[src/rtl/dac_ctrl_pkg.sv]
// Shared types and widths for the DAC offset calibration slice.
package dac_ctrl_pkg;

  localparam int DAC_W = 16;
  localparam int ADC_W = 16;

  typedef enum logic [2:0] {
    IDLE,
    TRIAL,
    SETTLE,
    ACCUM,
    DECIDE,
    FINISH
  } cal_state_t;

endpackage

[src/rtl/dark_accum.sv]
// Dark-sample accumulator: sample counter, running sum and inter-sample
// timeout watchdog for one calibration trial.
module dark_accum
  import dac_ctrl_pkg::*;
#(
  parameter int AVG_LOG2       = 4,
  parameter int TIMEOUT_CYCLES = 1000000
) (
  input  logic                      clk_100M,
  input  logic                      rst_n,
  input  logic                      clear,
  input  logic                      enable,
  input  logic                      sample,
  input  logic [ADC_W-1:0]          data,
  output logic [ADC_W+AVG_LOG2-1:0] sum_out,
  output logic                      full,
  output logic                      timeout
);

  localparam int SUM_W = ADC_W + AVG_LOG2;
  localparam int CNT_W = AVG_LOG2 + 1;
  localparam int TMO_W = $clog2(TIMEOUT_CYCLES + 1);
  localparam logic [CNT_W-1:0] N_SAMPLES = CNT_W'(2 ** AVG_LOG2);
  localparam logic [TMO_W-1:0] TMO_LOAD  = TMO_W'(TIMEOUT_CYCLES - 1);

  logic [CNT_W-1:0] cnt;
  logic [TMO_W-1:0] tmo_cnt;
  logic             accept;

  // Once the trial has its samples, further strobes are dropped.
  assign full    = (cnt == N_SAMPLES);
  assign accept  = enable && sample && !full;
  assign timeout = enable && !full && !accept && (tmo_cnt == '0);

  // Sum/count on accepted samples; watchdog reloads on every accepted sample.
  always_ff @(posedge clk_100M or negedge rst_n) begin
    if (!rst_n) begin
      cnt     <= '0;
      sum_out <= '0;
      tmo_cnt <= TMO_LOAD;
    end else if (clear) begin
      cnt     <= '0;
      sum_out <= '0;
      tmo_cnt <= TMO_LOAD;
    end else if (accept) begin
      cnt     <= cnt + CNT_W'(1);
      sum_out <= sum_out + SUM_W'(data);
      tmo_cnt <= TMO_LOAD;
    end else if (enable && !full && tmo_cnt != '0) begin
      tmo_cnt <= tmo_cnt - TMO_W'(1);
    end
  end

endmodule

[src/rtl/dac_offset_cal.sv]
// Black-level offset calibration: 16-step SAR search on the DAC offset
// code, averaging dark ADC samples per trial.
//
// state  | meaning
// IDLE   | outputs follow host / calibrated values, wait for start
// TRIAL  | present code | (1 << bit) to the DAC with cal_gain
// SETTLE | wait SETTLE_CYCLES for the DAC frame and analog settling
// ACCUM  | sum 2^AVG_LOG2 dark samples, watchdog running
// DECIDE | compare mean with target, keep or drop the trial bit
// FINISH | publish result, pulse done
module dac_offset_cal
  import dac_ctrl_pkg::*;
#(
  parameter int SETTLE_CYCLES  = 20000,
  parameter int AVG_LOG2       = 4,
  parameter int TIMEOUT_CYCLES = 1000000,
  parameter bit OFFSET_POL     = 1'b0
) (
  input  logic             clk_100M,
  input  logic             rst_n,
  input  logic             start,
  input  logic             abort,
  input  logic             manual,
  input  logic [DAC_W-1:0] host_offset,
  input  logic [DAC_W-1:0] host_gain,
  input  logic [DAC_W-1:0] cal_gain,
  input  logic [ADC_W-1:0] target,
  input  logic             adc_valid,
  input  logic             adc_dark,
  input  logic [ADC_W-1:0] adc_data,
  output logic [DAC_W-1:0] offset,
  output logic [DAC_W-1:0] gain,
  output logic             busy,
  output logic             done,
  output logic [DAC_W-1:0] cal_offset,
  output logic             cal_valid,
  output logic             error
);

  localparam int SET_W = $clog2(SETTLE_CYCLES + 1);
  localparam int BIT_W = $clog2(DAC_W);
  localparam logic [SET_W-1:0] SETTLE_LOAD = SET_W'(SETTLE_CYCLES - 1);

  cal_state_t                state, state_nxt;
  logic [DAC_W-1:0]          code;
  logic [DAC_W-1:0]          trial;
  logic [BIT_W-1:0]          bit_idx;
  logic [SET_W-1:0]          settle_cnt;
  logic [ADC_W+AVG_LOG2-1:0] acc_sum;
  logic [ADC_W-1:0]          mean;
  logic                      acc_clear, acc_full, acc_timeout, keep;

  assign trial = code | (DAC_W'(1) << bit_idx);
  assign mean  = ADC_W'(acc_sum >> AVG_LOG2);
  assign keep  = OFFSET_POL ? (mean >= target) : (mean <= target);

  dark_accum #(
    .AVG_LOG2      (AVG_LOG2),
    .TIMEOUT_CYCLES(TIMEOUT_CYCLES)
  ) u_dark_accum (
    .clk_100M(clk_100M),
    .rst_n   (rst_n),
    .clear   (acc_clear),
    .enable  (state == ACCUM),
    .sample  (adc_valid & adc_dark),
    .data    (adc_data),
    .sum_out (acc_sum),
    .full    (acc_full),
    .timeout (acc_timeout)
  );

  // State register.
  always_ff @(posedge clk_100M or negedge rst_n) begin
    if (!rst_n) state <= IDLE;
    else        state <= state_nxt;
  end

  // Next-state logic; abort wins over everything outside IDLE.
  always_comb begin
    state_nxt = state;
    acc_clear = 1'b0;
    if (abort && state != IDLE) begin
      state_nxt = IDLE;
    end else begin
      case (state)
        IDLE:   if (start) state_nxt = TRIAL;
        TRIAL:  state_nxt = SETTLE;
        SETTLE: if (settle_cnt == '0) begin
                  state_nxt = ACCUM;
                  acc_clear = 1'b1;
                end
        ACCUM:  if (acc_timeout)   state_nxt = IDLE;
                else if (acc_full) state_nxt = DECIDE;
        DECIDE: state_nxt = (bit_idx == '0) ? FINISH : TRIAL;
        FINISH: state_nxt = IDLE;
        default: state_nxt = IDLE;
      endcase
    end
  end

  // Datapath and registered outputs; DAC inputs move only in IDLE or TRIAL.
  always_ff @(posedge clk_100M or negedge rst_n) begin
    if (!rst_n) begin
      offset     <= '0;
      gain       <= '0;
      busy       <= 1'b0;
      done       <= 1'b0;
      cal_offset <= '0;
      cal_valid  <= 1'b0;
      error      <= 1'b0;
      code       <= '0;
      bit_idx    <= '0;
      settle_cnt <= '0;
    end else begin
      done <= 1'b0;
      if (abort && state != IDLE) begin
        busy <= 1'b0;
      end else begin
        case (state)
          IDLE: begin
            offset <= (manual || !cal_valid) ? host_offset : cal_offset;
            gain   <= host_gain;
            if (start) begin
              busy    <= 1'b1;
              error   <= 1'b0;
              code    <= '0;
              bit_idx <= BIT_W'(DAC_W - 1);
            end
          end
          TRIAL: begin
            offset     <= trial;
            gain       <= cal_gain;
            settle_cnt <= SETTLE_LOAD;
          end
          SETTLE: if (settle_cnt != '0) settle_cnt <= settle_cnt - SET_W'(1);
          ACCUM: if (acc_timeout) begin
            error <= 1'b1;
            busy  <= 1'b0;
          end
          DECIDE: begin
            if (keep) code <= trial;
            if (bit_idx != '0) bit_idx <= bit_idx - BIT_W'(1);
          end
          FINISH: begin
            cal_offset <= code;
            cal_valid  <= 1'b1;
            done       <= 1'b1;
            busy       <= 1'b0;
          end
          default: busy <= 1'b0;
        endcase
      end
    end
  end

endmodule
[config.mk]
export PLATFORM = ihp-sg13g2
export DESIGN_NAME = dac_offset_cal
export DESIGN_NICKNAME = d
export VERILOG_FILES = /design/src/rtl/dac_ctrl_pkg.sv /design/src/rtl/dark_accum.sv /design/src/rtl/dac_offset_cal.sv
export SDC_FILE = /design/constraint.sdc
export NUM_CORES = 1
export LEC_CHECK = 0
export ABC_CLOCK_PERIOD_IN_PS = 2400
export BUFFER_PORTS_ARGS = -buffer_cell sg13g2_buf_4
export CORE_MARGIN = 22
export CORE_UTILIZATION = 55
export DETAILED_ROUTE_END_ITERATION = 10
export MAX_ROUTING_LAYER = Metal4
export PLACE_DENSITY = 0.8
export SKIP_LAST_GASP = 1
export SLEW_MARGIN = 30
export SYNTH_ARGS = -nofsm -noshare
export SYNTH_HDL_FRONTEND = slang
export SYNTH_SLANG_ARGS = --single-unit
[constraint.sdc]
create_clock -name clk_100M -period 2.4 [get_ports clk_100M]
set_input_delay 0.12 -clock clk_100M [delete_from_list [all_inputs] [get_ports clk_100M]]
set_output_delay 0.12 -clock clk_100M [all_outputs]
set_load 0.005 [all_outputs]
Word level (Yosys, flattened, before mapping)
Cells that the tools add are included.
W data, S select, Z words.
- mux-type cells: 37
- divide/modulo/power cells: 0
- magnitude comparators: 1
- reductions and logical operators: 34
- bitwise gates (word level): 3
- equal/unequal tests: 16
- add/sub/neg operators: 5
- multipliers: 0
- shift-type cells: 1
- operators by type and width (cell ; number):
    $mux W20 ; 5
    $pmux W16 S2 ; 3
    $mux W16 ; 3
    $pmux W15 S2 ; 1
    $add A20 B16 Y20 ; 1
    $logic_not A20 Y1 ; 1
    $reduce_bool A20 Y1 ; 1
    $sub A20 B1 Y20 const B ; 1
    $mux W3 ; 6
    $le A16 B16 Y1 ; 1
    $or A16 B16 Y16 ; 1
    $shl A1 B4 Y16 const A ; 1
    $logic_not A15 Y1 ; 1
    $mux W15 ; 1
    $pmux W3 S5 ; 1
    $reduce_bool A15 Y1 ; 1
    $sub A15 B1 Y15 const B ; 1
    $reduce_and A4 Y1 ; 3
    $mux W1 ; 10
    $mux W5 ; 2
    $ne A2 B2 Y1 const B ; 5
    $reduce_bool A2 Y1 ; 5
    $ne A3 B3 Y1 const B ; 3
    $reduce_and A3 Y1 ; 3
    23 further kinds ; 36
- flip-flop bits (word level): 135
- latch bits: 0
- memories: 0
- memory bits (read-only): 0
- memory bits (writable): 0

Longest topological paths before layout
- word-level depth: 9
- depth in mapped cells: 15
- mapped depth without buffers: 10

Modules after synthesis
A second synthesis with hierarchy kept.
- cell total of the unflattened synthesis: 902
- area total of the unflattened synthesis: 13968.8 sq um
- by module, submodules not included (module ; seq. area each (sq um) ; area each (sq um) ; instances ; cells an instance):
    dac_offset_cal ; 4409.0 ; 8924.8 ; 1 ; 562
    dark_accum ; 2204.5 ; 5044.0 ; 1 ; 340

Worst setup path before layout
Ideal clock, no wire load.
- kind: register -> register
- start: register u_dark_accum.sum_out[0]
- end: register u_dark_accum.sum_out[15]
- setup slack: 574 ps
- cell stages (with the launch flop): 13
- path buffers: 2
- data arrival time: 1709 ps
- path through: dfrbpq_1 -> nand3_1 -> a221oi_1 -> o21ai_1 -> buf_4 -> a21o_1 -> buf_4 -> nor4_1 -> nor3_2 -> a221oi_1 -> xnor2_1 -> a21o_1 -> a21o_1
- cells in the longest elaborated chain, start to end: 3
- RTL lines (item ; line ; source):
    from (decl) ; dark_accum.sv:15 ; output logic [ADC_W+AVG_LOG2-1:0] sum_out,
    from (signal assigned) ; dark_accum.sv:47 ; sum_out <= sum_out + SUM_W'(data);
    $add A20 B16 Y20 ; dark_accum.sv:47 ;
    $mux W20 ; dark_accum.sv:45 ; end else if (accept) begin
    $mux W20 ; dark_accum.sv:41 ; end else if (clear) begin
Every way passes these cells. The select of a mux whose other input is x is not followed.
A chain may end at the register's enable or synchronous reset.

Final worst setup path
Ends and elaborated chain as after synthesis.

==> results by stage <==
Logic synthesis:
- In this run, distinct cell masters in the synthesized netlist total 32.
- Of the total synthesized cell area, the portion taken by XOR and XNOR cells is 0.0415.
- After synthesis, the share of cell area in mux cells is 0.0392.
- Synthesis produced a netlist with a net count of 1039.
- The post-synthesis sequential area ratio is 0.461.
- In the synthesized netlist the dominant register cell turns out to be sg13g2_dfrbpq_1.
- The mapped cell area is about 14000 µm².
- The compound-gate portion of the synthesized area was 0.165.
- Of the post-synthesis cell area, the dominant cell type holds 0.461.
- Counting instances in the post-synthesis netlist gives the leading cell types as sg13g2_dfrbpq_1 (135), sg13g2_o21ai_1 (119), sg13g2_nand2_1 (102), sg13g2_nor2_1 (84), sg13g2_a21oi_1 (79).
- The number of synthesized register bits is around 140.
- In the synthesized netlist, the number of instances is around 950.
- The simple logic cell fraction of the synthesized area is 0.236.
- By area, the combinational part of the netlist is dominated by simple AND/OR/NAND/NOR gates.
- For this run, the number of Yosys warnings is 1.
- The cell with the most instances after synthesis is sg13g2_dfrbpq_1.
- In the post-synthesis netlist, the biggest area contributors are sg13g2_dfrbpq_1 (46%), sg13g2_o21ai_1 (7.5%), sg13g2_nand2_1 (5.2%).
- Dividing the synthesized area by the synthesized cell count gives roughly 15 µm².
- The largest area contributor in the synthesized netlist is sg13g2_dfrbpq_1.

Global routing:
- The first global-routing pass estimated roughly 50 mm of wire.
- The total routing resource utilization after global routing is 0.141.
- The initial antenna violation count is 0.
- The via count of the first global-routing pass is 7583.
- Entering global routing, the biggest net connects 17 pins.
- The remaining global-route overflow is 0.

CTS:
- After clock tree synthesis, the repair step resized 0 gates.
- No sink is reached through more buffers than the 3 on the longest clock path.
- The root buffer cell chosen for the clock tree is sg13g2_buf_8.
- After clock tree synthesis, the clock-pin slew on the worst setup and hold paths is 30 ps.
- The clock tree from TritonCTS is done.
- The clock latency on the worst-skew pair is 380 ps.
- The H-tree was split into 5 levels.
- The number of clock buffers inserted by TritonCTS is a little under 50.
- For this design, the sink count on the clock tree is 135.

Setup path:
- The endpoint of the worst register-to-register path is u_dark_accum.sum_out[15].
- The number of buffers and inverters on the critical path is 0.
- Of all nets on the critical path, the largest fanout is 5.
- The slowest cell on the critical path is sg13g2_a221oi_1.
- For the worst setup path, the data required time is between 2000 and 3000 ps.
- The most numerous cell type found on the critical path is sg13g2_a21o_1.
- By startpoint and endpoint, the worst setup path is classified as reg -> reg.
- The type of element capturing the critical path is a flip-flop.
- On the critical path the largest part of the delay comes from compound AO/OA/AOI/OAI gates.
- The data arrival time of the worst path is roughly 2400 ps.
- In this run the critical register-to-register path is launched from u_dark_accum.sum_out[0].
- The worst reg-to-reg setup slack is 280 ps.
- The element type at the critical path start is a flip-flop.
- The biggest cell delay along the critical path is 270 ps.
- The signal on the critical path passes through nand3_1, a221oi_1, o21ai_1, a21o_1, nor4_1, nor3_2, a221oi_1, xnor2_1, a21o_1, a21o_1.
- Counting buffers and inverters, the worst setup path is 10 cells deep.
- Measured in cells, the most critical reg-to-reg path has a length of 10.

Routing:
- In the detailed route, the total length drawn on Metal4 is 1.29 mm.
- In this run the top signal layer used is Metal4.
- The post-detailed-route via-to-cell ratio is between 6 and 7.
- The detailed-router iteration count before antenna repair is 4.
- In the routed design, unresolved DRC markers number 0.
- The total detailed-routing wirelength is roughly 32 mm.
- The detailed router placed around 7500 vias in this run.
- The post-route Metal2 wirelength is between 15 and 20 mm.
- The post-detailed-route wirelength per cell is around 27 µm.
- The detailed router finished its first iteration with approximately 430 violations.
- The number of nets with antenna violations after routing is 0.
- Detailed routing placed a total of 13.6 mm of wire on Metal3.

Finish:
- The final net count is approximately 1300.
- Relative to the synthesized area, the layout overhead comes to 28.0%.
- The final core area utilization is 0.717.
- The final-layout fill cell count is roughly 1100.
- In the final layout, the share of cells above drive strength 1 is 0.163.
- In the final layout, the multi-input gates occupy 6900 µm².
- The total area of sequential cells is between 6000 and 7000 µm².
- 0 antenna diodes ended up in the layout.

Die:
- The floorplan core area is 25600 µm².
- The full die area is approximately 42000 µm².
- The initialized floorplan defines 42 standard-cell rows.
- The number of tap cells inserted is 0.
- The width of the die is slightly above 200 µm.
- 139 I/O pins were placed.
- The floorplan step set the die height to 205 µm.
- For this configuration, the core starts out at a cell density of 0.560.

Power and ir drop:
- The maximum vdd drop is roughly 4900 µV.
- The leakage power total is 610 nW.
- Dividing total power by cell area gives a power density of between 500 and 600 nW/µm².

Placed design:
- The HPWL after detailed placement is 22.4 mm.
- Routability-driven placement finished with a final weighted congestion of a little under 0.7.
- The number of buffers added on ports is between 100 and 150.

Timing:
- The final hold slack is between 10 and 15 ps.
- The clock skew after layout is ~17 ps.
- The final critical-path share of the clock period is 0.882.
- The headroom to the max-slew limit is 0.839.
- The number of max-fanout violations in the final report is 1.
- Setup repair after global routing left no endpoint under its margin.
- Summed over all failing endpoints, the final setup total negative slack is 0 ps.
- The top achievable clock speed is 473 MHz.
- The transition time at the pin with the least slew margin is 403 ps.
- Setup violations remaining at the end of the flow were counted as 0.
- The clock period could shrink to 2120 ps.
- The max-slew violation count is 0.
- The number of hold violations in the final report came to 0.

Min path:
- The path class of the tightest hold or removal check is in -> reg.
- The worst hold path startpoint is adc_data[3].
- The cell depth of the worst hold path is 3.
- The worst hold path terminates at u_dark_accum.sum_out[3].

Flow run:
- The count of max-cap constraint violations is 0.

Outcome:
- The final reports fail on fanout limit.
- The flow ran to the end, but the final reports show violations.
[routing by layer]
layer | up-vias | global-route usage
Metal5 | - | -
Metal2 | 3456 | 0.266
Metal4 | 0 | 0.00242
Metal1 | 3806 | -
Metal3 | 218 | 0.151
[how the worst max path moves through the flow]
stage,startpoint,endpoint
floorplan,u_dark_accum.sum_out[0],u_dark_accum.sum_out[15]
global placement,u_dark_accum.sum_out[0],u_dark_accum.sum_out[15]
detailed placement,u_dark_accum.sum_out[0],u_dark_accum.sum_out[15]
CTS,settle_cnt[0],u_dark_accum.sum_out[17]
global route,settle_cnt[0],u_dark_accum.sum_out[17]
finish,u_dark_accum.sum_out[0],u_dark_accum.sum_out[15]
[cell usage in the layout, fill, tap and decap left out, drive strengths merged, types with 36 or more instances in the layout]
| master | count |
|---|---|
| a21oi | 80 |
| and2 | 37 |
| buf | 268 |
| dfrbpq | 135 |
| inv | 43 |
| nand2 | 102 |
| nor2 | 84 |
| nor3 | 36 |
| o21ai | 119 |
[layout make-up]
| cell class | instances | area share |
|---|---|---|
| Multi-Input combinational cell | 706 | 0.376 |
| Sequential cell | 135 | 0.360 |
| Timing Repair Buffer | 250 | 0.169 |
| Inverter | 36 | 0.0107 |
| Clock buffer | 49 | 0.0820 |
| Clock inverter | 7 | 0.00208 |
[state kept, by name, summed over array words and instances (netlist names), 3 cells and up]
signal	flops
offset	16
code	16
u_dark_accum.tmo_cnt	20
bit_idx	4
u_dark_accum.sum_out	20
settle_cnt	15
gain	16
state	3
u_dark_accum.cnt	5
cal_offset	16
[what timing repair did]
action	in CTS	in global routing
setup buffers	0	0
hold endpoints to repair	18	2
hold buffers	29	2
[cells by family (layout without fill, tap and decap cells)]
kind of cell | count (synthesis) | count (layout)
buffers and inverters | 111 | 342
AND/OR/NAND/NOR | 391 | 391
multiplexers | 31 | 31
flip-flops | 135 | 135
AO/OA/AOI/OAI | 243 | 243
XOR/XNOR | 41 | 41
[through the flow]
stage               cells  setup WS (ps)  cell area [µm²]  power, mW
CTS                  1181            317            18300       9.77
detailed placement   1096            338            16300       6.81
finish               1183            284            18300       9.88
global route         1183           75.9            18300       10.3
floorplan             952            574            14300       5.91
global placement     1096            427            16300       6.72
[worst min-delay path, stage by stage]
cell and delay, ps:
sg13g2_buf_4 60, sg13g2_xnor2_1 100, sg13g2_o21ai_1 60
[power by group]
| part | total (mW) | switching, mW | internal [mW] |
|---|---|---|---|
| registers | 4.34 | 0.371 | 3.97 |
| clock network | 2.83 | 0.845 | 1.98 |
| logic | 2.71 | 1.47 | 1.24 |
Note: power is estimated with default switching activity, not from simulation.
